[config.mk]
export PLATFORM = ihp-sg13g2
export DESIGN_NAME = buffer_reader
export DESIGN_NICKNAME = d
export VERILOG_FILES = /design/src/rtl/buffer_reader.sv
export SDC_FILE = /design/constraint.sdc
export NUM_CORES = 1
export LEC_CHECK = 0
export BUFFER_PORTS_ARGS = -buffer_cell sg13g2_buf_2
export CAP_MARGIN = 40
export CORE_MARGIN = 22
export CORE_UTILIZATION = 51
export CTS_BUF_LIST = sg13g2_buf_8
export DETAILED_ROUTE_END_ITERATION = 7
export GPL_ROUTABILITY_DRIVEN = 0
export PLACE_DENSITY = 0.81
export SLEW_MARGIN = 20
export SYNTH_ARGS = -nofsm -noshare
export SYNTH_HDL_FRONTEND = slang
export SYNTH_SLANG_ARGS = --single-unit
[constraint.sdc]
create_clock -name Rdclk -period 1.22 [get_ports Rdclk]
set_input_delay 0.244 -clock Rdclk [delete_from_list [all_inputs] [get_ports Rdclk]]
set_output_delay 0.244 -clock Rdclk [all_outputs]
set_load 0.1 [all_outputs]
[src/rtl/buffer_reader.sv]
// Read-side controller for the FIFO/LIFO buffer: issues Rden against Empty,
// captures returned words into a 2-entry skid buffer and streams them out.
module buffer_reader #(
  parameter int dat_width = 32,
  parameter int BURST_W   = 8
) (
  input  logic                 Rdclk,
  input  logic                 Rst,
  input  logic                 Empty,
  input  logic [dat_width-1:0] Dataout,
  output logic                 Rden,
  input  logic                 Start,
  input  logic [BURST_W-1:0]   Burst_len,
  output logic [dat_width-1:0] Out_data,
  output logic                 Out_valid,
  input  logic                 Out_ready,
  output logic                 Busy,
  output logic                 Done,
  output logic [BURST_W-1:0]   Word_cnt
);

  typedef enum logic [1:0] {IDLE, ISSUE, GAP, FIN} state_e;

  localparam logic [BURST_W-1:0] CNT_MAX = '1;
  localparam logic [BURST_W-1:0] CNT_ONE = BURST_W'(1);

  state_e               state_q, state_d;
  logic [BURST_W-1:0]   len_q, len_d;
  logic [BURST_W-1:0]   issued_q, issued_d;
  logic [BURST_W-1:0]   word_cnt_q, word_cnt_d;
  logic [dat_width-1:0] skid0_q, skid0_d;
  logic [dat_width-1:0] skid1_q, skid1_d;
  logic [1:0]           skid_cnt_q, skid_cnt_d;

  logic drain_mode;
  logic read_ok;
  logic no_more;
  logic push;
  logic pop;

  // Issue decision and FSM next state.
  always_comb begin
    // NOTE: every variable gets a default first so no path can infer a latch.
    state_d    = state_q;
    len_d      = len_q;
    issued_d   = issued_q;
    word_cnt_d = word_cnt_q;
    Rden       = 1'b0;

    drain_mode = (len_q == '0);
    read_ok    = (skid_cnt_q < 2'd2) && (drain_mode || (issued_q < len_q)) &&
                 (issued_q != CNT_MAX);
    no_more    = drain_mode ? (Empty || (issued_q == CNT_MAX)) : (issued_q == len_q);
    push       = (state_q == GAP);
    pop        = (skid_cnt_q != 2'd0) && Out_ready;

    if (pop) word_cnt_d = word_cnt_q + CNT_ONE;

    case (state_q)
      IDLE: begin
        if (Start) begin
          len_d      = Burst_len;
          issued_d   = '0;
          word_cnt_d = '0;
          state_d    = ISSUE;
        end
      end
      ISSUE: begin
        if (!Empty && read_ok) begin
          Rden     = 1'b1;
          issued_d = issued_q + CNT_ONE;
          state_d  = GAP;
        end else if (no_more && (skid_cnt_q == 2'd0)) begin
          state_d = FIN;
        end
      end
      // The idle cycle lets the lagging Empty catch up with the last read.
      GAP:     state_d = ISSUE;
      FIN:     state_d = IDLE;
      default: state_d = IDLE;
    endcase
  end

  // Skid buffer: skid0 is always the head; a pop shifts skid1 forward.
  always_comb begin
    skid0_d    = skid0_q;
    skid1_d    = skid1_q;
    skid_cnt_d = skid_cnt_q;
    case ({push, pop})
      2'b10: begin
        if (skid_cnt_q == 2'd0) skid0_d = Dataout;
        else                    skid1_d = Dataout;
        skid_cnt_d = skid_cnt_q + 2'd1;
      end
      2'b01: begin
        skid0_d    = skid1_q;
        skid_cnt_d = skid_cnt_q - 2'd1;
      end
      2'b11: begin
        if (skid_cnt_q == 2'd1) begin
          skid0_d = Dataout;
        end else begin
          skid0_d = skid1_q;
          skid1_d = Dataout;
        end
      end
      default: ;
    endcase
  end

  always_ff @(posedge Rdclk or negedge Rst) begin
    if (!Rst) begin
      state_q    <= IDLE;
      len_q      <= '0;
      issued_q   <= '0;
      word_cnt_q <= '0;
      // NOTE: the skid storage is reset too, because Out_data must read zero after reset.
      skid0_q    <= '0;
      skid1_q    <= '0;
      skid_cnt_q <= 2'd0;
    end else begin
      // NOTE: non-blocking assignments so every flop samples pre-edge values.
      state_q    <= state_d;
      len_q      <= len_d;
      issued_q   <= issued_d;
      word_cnt_q <= word_cnt_d;
      skid0_q    <= skid0_d;
      skid1_q    <= skid1_d;
      skid_cnt_q <= skid_cnt_d;
    end
  end

  assign Out_data  = skid0_q;
  assign Out_valid = (skid_cnt_q != 2'd0);
  assign Busy      = (state_q != IDLE);
  assign Done      = (state_q == FIN);
  assign Word_cnt  = word_cnt_q;

endmodule

==> reports/qor.yml, run 1 <==
synth:
  synth_cells: 386
  ys_seq_area_share_pct: 59.9
  yosysUniqueCellTypes: 31
  synth_area_um2: 7520
  synth_nets: 431
  synth_warnings: 1
  avgSynthCellArea_um2: 19.5
  ys_ff_latch: 92
drt:
  wl_metal3_um: 6420
  dr_wl_metal4_um: 420
  drt-wirelength-per-cell_um: 26.5
  dr_total_vias: 3493
  wl_metal2_um: 8510
  wl_um: 15300
  first_pass_iters: 4
  drt_iter0_drc: 166
  viasPerCell: 6.04
  drcViolationCount: 0
  ant_nets: 0
floorplan:
  rows: 31
  start_util_pct: 53.1
  dieArea_um2: 27400
  die_x_um: 165
  nWellTaps: 0
  die_y_um: 165
  io_pins: 89
  core_area_um2: 14200
sta:
  rsz0062_at_grt: "true"
  final-setup-viol-count: 10
  drv_fanout: 1
  fmax_mhz: 654
  hold_viol_final: 0
  tns_ns: -1.68
  relSlewSlack_pct: 90.8
  period_share_pct: 125
  drv_slew: 0
  fin_hold_ws_ns: 0.180
  timing.final.crit_period_ns: 1.53
  worst_pin_slew_ns: 0.230
  clock_skew_ns: 0.00646
  worst_slack_ns: -0.310
final_layout:
  final_cell_mix: "105 x buf_2, 85 x dfrbpq_1, 71 x nand2_1, 53 x buf_1"
  drive_above_1_share_pct: 27.3
  area_growth_pct: 27.9
  fin_util_pct: 67.9
  antenna_cells: 0
  layout.nets: 610
  layout_commonest_cell: "buf_2"
  finalNonFillerCells: 578
placement:
  io_buffers: 88
  dp_hpwl_um: 12000
  post-place-cells: 542
  pre_cts_slack_ns: -0.142
global_routing:
  grt_usage_pct: 7.68
  overflow: 0
  grt_pass1_wl_um: 23600
  antenna_found_initial: 0
  grt_pass1_vias: 3602
  grt_max_degree: 17
status:
  violations: "max-fanout violations, negative setup slack"
  status: "finished, violations left"
clock_network:
  cts_sinks: 92
  htreeDepth: 4
  tritoncts: "built"
  hold_buffers: 0
  insertion_delay_ns: 0.23
  path_clk_slew_ns: 0.03
  cts_root_buf: "buf_8"
  cts.path.max_buffers: 2
  cts_buffers: 17
worst_setup_path:
  reg2reg_slack_ns: -0.24
  setup.worst_path.end_class: "output pin"
  crit_start: "len_q[5]$_DFFE_PN0P_"
  r2r-end: "issued_q[5]$_DFFE_PN0P_"
  cp-start-kind: "flip-flop"
  cp_max_fo: 3
  cp.required_ns: 0.98
  endpoint: "Rden"
  arrival_ns: 1.29
  crit_type: "reg -> out"
  rr_startpoint: "len_q[5]$_DFFE_PN0P_"
  reg2regPathDepth: 10
power_and_ir_drop:
  ir_drop_mv: 17.2
  cellLeakagePower_uw: 0.356
  p_per_area_nw_per_um2: 1420
min_path:
  hold_class: "in -> reg"
  hold_start: "Burst_len[4]"
run:
  cap_violations: 0
-- cell families (layout without fill, tap and decap cells) --
group	count (synthesis)	in the layout	share of synthesized area (%)
simple gates	144	144	16.1
flops	92	92	59.9
compound gates	63	63	8.88
mux	39	39	9.43
buf+inv	33	225	2.77
xor+xnor	15	15	2.89
-- Yosys cell counts --
| cell | count | area [um^2] |
|---|---|---|
| mux2_2 | 1 | 20.0 |
| nand2_1 | 71 | 515 |
| inv_1 | 18 | 98.0 |
| a22oi_1 | 38 | 412 |
| nor4_1 | 2 | 21.8 |
| or3_1 | 1 | 12.7 |
| and4_1 | 2 | 29.0 |
| nand3b_1 | 3 | 38.1 |
| a21o_2 | 1 | 14.5 |
| a21o_1 | 2 | 25.4 |
| mux2_1 | 38 | 689 |
| nand2_2 | 1 | 10.9 |
| nor2b_1 | 7 | 63.5 |
| nand3_1 | 8 | 72.6 |
| xor2_1 | 9 | 131 |
| buf_1 | 14 | 102 |
| nor3_1 | 3 | 27.2 |
| and3_1 | 3 | 38.1 |
| a21oi_1 | 6 | 54.4 |
| a21oi_2 | 1 | 14.5 |
| a221oi_1 | 2 | 29.0 |
| nor2_1 | 20 | 145 |
| buf_2 | 1 | 9.07 |
| nor4_2 | 1 | 21.8 |
| nand2b_1 | 8 | 72.6 |
| and2_1 | 8 | 72.6 |
| xnor2_1 | 6 | 87.1 |
| nand4_1 | 4 | 43.5 |
| dfrbpq_1 | 92 | 4510 |
| and3_2 | 2 | 25.4 |
| o21ai_1 | 13 | 118 |
-- critical path: stages (launching register included) --
cell      delay [ns]
dfrbpq_2        0.20
buf_2           0.09
nand2b_1        0.07
nand4_1         0.08
nand4_1         0.12
a221oi_1        0.20
and2_2          0.19
buf_16          0.10
-- what timing repair did --
action                                  CTS  global route
endpoints found under the hold margin     0             0
setup buffers                             3             1
endpoints found under the setup margin   19            30
resized for setup                         6             8
pin swaps                                 3             7
-- layout make-up --
cell class	instances	area (um^2)
clock buffer	17	401
timing repair buffer	175	1690
inverter	18	99.8
sequential	92	4520
multi-input combinational	261	2830
clock inverter	15	81.6
fill	654	4550
-- layer usage --
metal / GRT usage (%) / part of all wire (%) / up-vias
Metal1: - / - / 1785
Metal2: 20.2 / 55 / 1637
Metal3: 11.5 / 42 / 71
Metal4: 0 / 2.7 / 0
Metal5: 0 / 0 / -
-- state kept, by name (all words and copies together) (netlist names) --
name / cells
len_q: 8
state_q: 2
Out_data: 32
issued_q: 8
skid_cnt_q: 2
Word_cnt: 8
skid1_q: 32
-- metrics by stage --
step	total power, uW	area, um^2
after floorplan	10200	7540
after global placement	11600	9020
after detailed placement	11800	9020
after CTS	13700	9570
after global routing	14300	9620
final	13700	9620
-- report_power, final --
part	internal, uW	total, uW	switching (uW)
clock network	1050	1820	766
logic	1820	5420	3600
registers	5920	6450	525
-- worst min path at each step --
stage	to	slack [ns]	cells past startpoint
detailed placement	Out_data[26]$_DFFE_PN0P_	0.31	2
global placement	Out_data[24]$_DFFE_PN0P_	0.30	2
finish	len_q[4]$_DFFE_PN0P_	0.18	3
floorplan	state_q[0]$_DFFE_PN0P_	0.29	1
CTS	len_q[4]$_DFFE_PN0P_	0.17	3
global route	len_q[4]$_DFFE_PN0P_	0.16	3
(Power assumes the default switching activity.)
==> run 2: changes to the inputs <==
--- a/config.mk
+++ b/config.mk
@@ -8,11 +8,11 @@
 export BUFFER_PORTS_ARGS = -buffer_cell sg13g2_buf_2
 export CAP_MARGIN = 40
 export CORE_MARGIN = 22
-export CORE_UTILIZATION = 51
+export CORE_UTILIZATION = 40
 export CTS_BUF_LIST = sg13g2_buf_8
 export DETAILED_ROUTE_END_ITERATION = 7
 export GPL_ROUTABILITY_DRIVEN = 0
-export PLACE_DENSITY = 0.81
+export PLACE_DENSITY = 0.63
 export SLEW_MARGIN = 20
 export SYNTH_ARGS = -nofsm -noshare
 export SYNTH_HDL_FRONTEND = slang
==> constraint.sdc (replaced) <==
create_clock -name Rdclk -period 1.67 [get_ports Rdclk]
set_input_delay 0.334 -clock Rdclk [delete_from_list [all_inputs] [get_ports Rdclk]]
set_output_delay 0.334 -clock Rdclk [all_outputs]
set_load 0.1 [all_outputs]
==> reports/qor.yml, run 2 (same netlist as run 1, synthesis figures left out) <==
min_path:
  hold_depth: 3  # unchanged
  hold_start: "Dataout[1]"
  hold_class: "in -> reg"
  min_to: "Out_data[1]$_DFFE_PN0P_"
drt:
  first_pass_iters: 4  # unchanged
  wl_metal3_um: 6940  # +8.1%
  ant_nets: 0  # unchanged
  drt_iter0_drc: 105  # -37%
  dr_total_vias: 3223  # -7.7%
  wl_um: 14900  # -3.0%
  drcViolationCount: 0  # unchanged
  viasPerCell: 6.01  # -0.50%
  dr_wl_metal4_um: 139  # -67%
  wl_metal2_um: 7810  # -8.2%
  drt-wirelength-per-cell_um: 27.8  # +4.6%
placement:
  post-place-cells: 510  # -5.9%
  io_buffers: 88  # unchanged
  place_area_um2: 8640  # -4.2%
  pre_cts_slack_ns: 0.151  # +0.293 ns
  dp_hpwl_um: 11400  # -4.7%
power_and_ir_drop:
  power_switching_share_pct: 35.9  # +0.13 points
  ir_drop_mv: 16.5  # -4.0%
  p_int_uw: 6190  # -30%
  cellLeakagePower_uw: 0.645  # +81%
  p_per_area_nw_per_um2: 1060  # -26%
  share_seq_of_total_power_pct: 49.0  # +1.9 points
  pwr-share-comb_pct: 37.6  # -2.0 points
  p_switching_uw: 3460  # -29%
  p_clk_share_pct: 13.5  # +0.2 points
worst_setup_path:
  cp_slowest_cell: "dfrbpq_1"
  reg2regPathDepth: 9  # -1
  cp.required_ns: 1.34  # +0.36 ns
  crit_family: "simple AND/OR/NAND/NOR gates"
  rr_startpoint: "len_q[6]$_DFFE_PN0P_"
  crit_buf_inv: 1  # -1
  crit_type: "reg -> out"
  cp-start-kind: "flip-flop"
  critical_path.max_stage_delay_ns: 0.22  # +0.02 ns
  arrival_ns: 1.32  # +0.03 ns
  cp_cell_sequence: "nor3_2 > nand3b_1 > and3_1 > a21oi_2 > and2_2 > buf_16"
  setup.worst_path.end_class: "output pin"
  cp_max_fo: 6  # +3
  reg2reg_slack_ns: 0.12  # +0.36 ns
  r2r-end: "issued_q[6]$_DFFE_PN0P_"
sta:
  clock_skew_ns: 0.00640  # -0.0000550 ns
  drv_slew: 0  # unchanged
  hold_viol_final: 0  # unchanged
  rsz0062_at_grt: "true"
  relSlewSlack_pct: 87.0  # -3.8 points
  worst_slack_ns: 0.0197  # +0.330 ns
  drv_fanout: 1  # unchanged
  final-setup-viol-count: 0  # -10
  timing.final.crit_period_ns: 1.65
  period_share_pct: 98.8
  worst_pin_slew_ns: 0.326  # +0.0959 ns
  tns_ns: 0  # +1.68 ns
  fmax_mhz: 606
floorplan:
  die_y_um: 181  # +9.5%
  dieArea_um2: 32800  # +20%
  rows: 36  # +16%
  nWellTaps: 0  # unchanged
  die_x_um: 181  # +9.5%
  core_area_um2: 18600  # +31%
  io_pins: 89  # unchanged
  start_util_pct: 40.4  # -13 points
clock_network:
  cts_root_buf: "buf_8"
  htreeDepth: 4  # unchanged
  insertion_delay_ns: 0.23  # about the same
  tritoncts: "built"
  cts.path.max_buffers: 2  # unchanged
  path_clk_slew_ns: 0.03  # about the same
  cts_buffers: 17  # unchanged
  cts_sinks: 92  # unchanged
run:
  cap_violations: 0  # unchanged
final_layout:
  fillCellCount: 1081  # +65%
  finalNonFillerCells: 536  # -7.3%
  layout_commonest_cell: "buf_2"
  layout.nets: 579  # -5.1%
  area_growth_pct: 21.4
  finalInstanceArea_um2: 9130  # -5.1%
  drive_above_1_share_pct: 23.1  # -4.2 points
  antenna_cells: 0  # unchanged
  final_cell_mix: "90 x buf_2, 88 x dfrbpq_1, 71 x nand2_1, 51 x buf_1"
status:
  violations: "max-fanout violations"
  status: "finished, violations left"
global_routing:
  overflow: 0  # unchanged
  grt_pass1_wl_um: 23200  # -1.6%
  antenna_found_initial: 0  # unchanged
  grt_pass1_vias: 3432  # -4.7%
  grt_usage_pct: 6.21  # -1.5 points
  grt_max_degree: 17  # unchanged
## run 2: changes by cell type in the layout (fill, tap and decap cells not counted), sizes merged
cell / before / now
buf: 192 / 161
inv: 33 / 22
## run 2: layer usage
layer	share of wire [%]	global-route usage [%]
Metal5	0	0
Metal4	0.93	0
Metal3	47	10.2
Metal2	52	15.2
## run 2: worst max-delay path by stage
stage / start / to / slack [ns] / depth (start not counted)
after floorplan: len_q[2]$_DFFE_PN0P_ / Rden / 0.03 / 6
after global placement: len_q[5]$_DFFE_PN0P_ / issued_q[2]$_DFFE_PN0P_ / 0.20 / 8
after detailed placement: len_q[5]$_DFFE_PN0P_ / issued_q[6]$_DFFE_PN0P_ / 0.15 / 8
after CTS: len_q[5]$_DFFE_PN0P_ / Rden / 0.006 / 6
after global routing: len_q[2]$_DFFE_PN0P_ / Rden / -0.11 / 6
final: len_q[6]$_DFFE_PN0P_ / Rden / 0.02 / 6
## run 2: what timing repair did
action                     CTS  global route
gates resized for setup      4             3
setup endpoints to repair    1             5
pin swaps                    4             5
setup buffers                3             2
hold buffers                 0             0
## run 2: power by group through the flow
stage / Clock, uW / Combinational, uW / Sequential (uW)
final: 1300 / 3630 / 4730
after global routing: 1400 / 3860 / 4810
after CTS: 1320 / 3630 / 4730
after detailed placement: 0 / 3600 / 4750
after global placement: 0 / 3570 / 4720
after floorplan: 0 / 1390 / 6010
## run 2: area by class of cell
type	count	area, um^2	area share, %
clock buffer	17	401	4.39
clock inverter	4	21.8	0.238
inverter	18	98.0	1.07
multi-input combinational	261	2830	31.0
sequential	92	4510	49.4
timing repair buffer	144	1270	13.9
## run 2: worst reg2reg max path, stage by stage, from the launching register on
cell and delay (ns):
dfrbpq_1 0.22, nor3_2 0.14, nand3b_1 0.18, and2_1 0.11
a221oi_1 0.16, buf_1 0.11, buf_1 0.11, buf_1 0.15
a21o_2 0.17, a22oi_1 0.07
## run 2: metrics by stage
step | util, % | total power [uW] | hold slack (ns)
global route | 49.1 | 10100 | 0.243
floorplan | - | 7400 | 0.290
global placement | 46.4 | 8290 | 0.297
detailed placement | 46.4 | 8350 | 0.306
finish | 49.1 | 9650 | 0.270
CTS | 48.9 | 9680 | 0.259
==> run 3: changes to the inputs <==
--- a/config.mk
+++ b/config.mk
@@ -13,6 +13,7 @@
 export DETAILED_ROUTE_END_ITERATION = 7
 export GPL_ROUTABILITY_DRIVEN = 0
 export PLACE_DENSITY = 0.63
+export SKIP_CTS_REPAIR_TIMING = 1
 export SLEW_MARGIN = 20
 export SYNTH_ARGS = -nofsm -noshare
 export SYNTH_HDL_FRONTEND = slang
==> constraint.sdc (replaced) <==
create_clock -name Rdclk -period 1.67 [get_ports Rdclk]
set_input_delay 0.0835 -clock Rdclk [delete_from_list [all_inputs] [get_ports Rdclk]]
set_output_delay 0.0835 -clock Rdclk [all_outputs]
set_load 0.1 [all_outputs]
==> reports/qor.yml, run 3 (same netlist as run 1, synthesis figures left out) <==
final_layout:
  fillCellCount: 1073  # -0.74%
  drive_above_1_share_pct: 21.6  # -1.5 points
  antenna_cells: 0  # unchanged
  seqCellArea_um2: 4510  # -0.16%
  layout.nets: 571  # -1.4%
  layout_commonest_cell: "dfrbpq_1"
  multi_input_area_um2: 2810  # -0.71%
  area_growth_pct: 19.5
  final_cell_mix: "92 x dfrbpq_1, 89 x buf_2, 71 x nand2_1, 46 x buf_1"
worst_setup_path:
  crit_family: "simple AND/OR/NAND/NOR gates"
  r2r-end: "Out_data[17]$_DFFE_PN0P_"
  arrival_ns: 1.47  # +0.15 ns
  reg2regPathDepth: 8  # -1
  crit_type: "reg -> out"
  cp_max_fo: 8  # +2
  reg2reg_slack_ns: 0.22  # +0.10 ns
  crit_buf_inv: 2  # +1
  critical_path.max_stage_delay_ns: 0.22  # about the same
  cp.required_ns: 1.59  # +0.25 ns
  cp_slowest_cell: "nor4_1"
  setup.worst_path.end_class: "output pin"
  cp_cell_sequence: "buf_1 > xor2_1 > nor4_1 > and3_1 > a21oi_2 > and2_1 > buf_4"
  cp-start-kind: "flip-flop"
  rr_startpoint: "skid_cnt_q[1]$_DFFE_PN0P_"
placement:
  io_buffers: 88  # unchanged
  dp_hpwl_um: 11400  # -0.59%
  pre_cts_slack_ns: 0.227  # +0.0760 ns
drt:
  drt_iter0_drc: 94  # -10%
  ant_nets: 0  # unchanged
  dr_total_vias: 3187  # -1.1%
  drcViolationCount: 0  # unchanged
  first_pass_iters: 4  # unchanged
  viasPerCell: 6.04  # +0.38%
  wl_um: 14600  # -2.0%
  drt-wirelength-per-cell_um: 27.6  # -0.52%
status:
  status: "finished, violations left"
  violations: "max-fanout violations"
floorplan:
  start_util_pct: 40.4  # unchanged
  io_pins: 89  # unchanged
  die_y_um: 181  # unchanged
  rows: 36  # unchanged
  nWellTaps: 0  # unchanged
  dieArea_um2: 32800  # unchanged
  core_area_um2: 18600  # unchanged
  die_x_um: 181  # unchanged
clock_network:
  cts_root_buf: "buf_8"
  tritoncts: "built"
  path_clk_slew_ns: 0.03  # about the same
  cts_buffers: 17  # unchanged
  cts.path.max_buffers: 2  # unchanged
  cts_sinks: 92  # unchanged
  htreeDepth: 4  # unchanged
  insertion_delay_ns: 0.23  # about the same
run:
  cap_violations: 0  # unchanged
sta:
  relSlewSlack_pct: 86.7  # -0.29 points
  worst_pin_slew_ns: 0.334  # +0.00729 ns
  clock_skew_ns: 0.00313  # -0.00328 ns
  period_share_pct: 93.1  # -5.8 points
  tns_ns: 0  # unchanged
  drv_fanout: 1  # unchanged
  final-setup-viol-count: 0  # unchanged
  hold_viol_final: 0  # unchanged
  fmax_mhz: 643  # +6.2%
  worst_slack_ns: 0.116  # +0.0962 ns
  timing.final.crit_period_ns: 1.55  # -0.0962 ns
  rsz0062_at_grt: "false"
  drv_slew: 0  # unchanged
global_routing:
  grt_max_degree: 17  # unchanged
  grt_pass1_wl_um: 22900  # -1.5%
  grt_pass1_vias: 3420  # -0.35%
  grt_usage_pct: 6.08  # -0.12 points
  antenna_found_initial: 0  # unchanged
  overflow: 0  # unchanged
power_and_ir_drop:
  p_per_area_nw_per_um2: 1060  # about the same
  cellLeakagePower_uw: 0.656  # +1.7%
  ir_drop_mv: 15.1  # -9.0%
min_path:
  hold_start: "Burst_len[4]"
  min_to: "len_q[4]$_DFFE_PN0P_"
  hold_depth: 3  # unchanged
  hold_class: "in -> reg"
==> run 3: power breakdown <==
group | internal (uW) | total [uW] | switching, uW
sequential | 4310 | 4720 | 409
combinational | 1040 | 3500 | 2460
clock | 748 | 1280 | 532
total | 6100 | 9500 | 3400
==> run 3: metal layers <==
metal   vias to the layer above  wire length (um)  GRT usage [%]
Metal3                       24              6790           10.3
Metal4                        0                91              0
Metal1                     1699                 -              -
Metal2                     1464              7710           14.5
Metal5                        -                 0              0
==> run 3: layout make-up <==
| class | instances | area share (%) |
|---|---|---|
| sequential | 92 | 50.1 |
| multi-input combinational | 261 | 31.2 |
| timing repair buffer | 136 | 12.9 |
| clock buffer | 17 | 4.46 |
| inverter | 18 | 1.09 |
| clock inverter | 4 | 0.242 |
==> run 3: how the worst max path moves through the flow <==
| stage | from | endpoint | cells past startpoint |
|---|---|---|---|
| after floorplan | len_q[2]$_DFFE_PN0P_ | issued_q[7]$_DFFE_PN0P_ | 7 |
| after global placement | len_q[2]$_DFFE_PN0P_ | issued_q[6]$_DFFE_PN0P_ | 7 |
| after detailed placement | skid_cnt_q[1]$_DFFE_PN0P_ | Out_data[17]$_DFFE_PN0P_ | 8 |
| after CTS | len_q[2]$_DFFE_PN0P_ | Rden | 6 |
| after global routing | issued_q[6]$_DFFE_PN0P_ | Rden | 7 |
| final | issued_q[6]$_DFFE_PN0P_ | Rden | 7 |
==> run 3: tightest hold or removal path: cells and delay by family <==
family / cells / cell delay [ns]
buffers and inverters: 1 / 0.06
AO/OA/AOI/OAI: 1 / 0.04
AND/OR/NAND/NOR: 1 / 0.03
==> run 3: through the flow <==
step	hold WS [ns]	util (%)	area, um^2	power, uW	instances
6_report	0.0146	48.3	8990	9500	528
5_1_grt	0.00128	48.3	8990	9930	528
4_1_cts	0.00171	48.2	8970	9570	526
3_5_place_dp	0.251	45.9	8550	8260	505
3_3_place_gp	0.245	45.9	8550	8210	505
2_1_floorplan	0.179	-	7520	7400	386
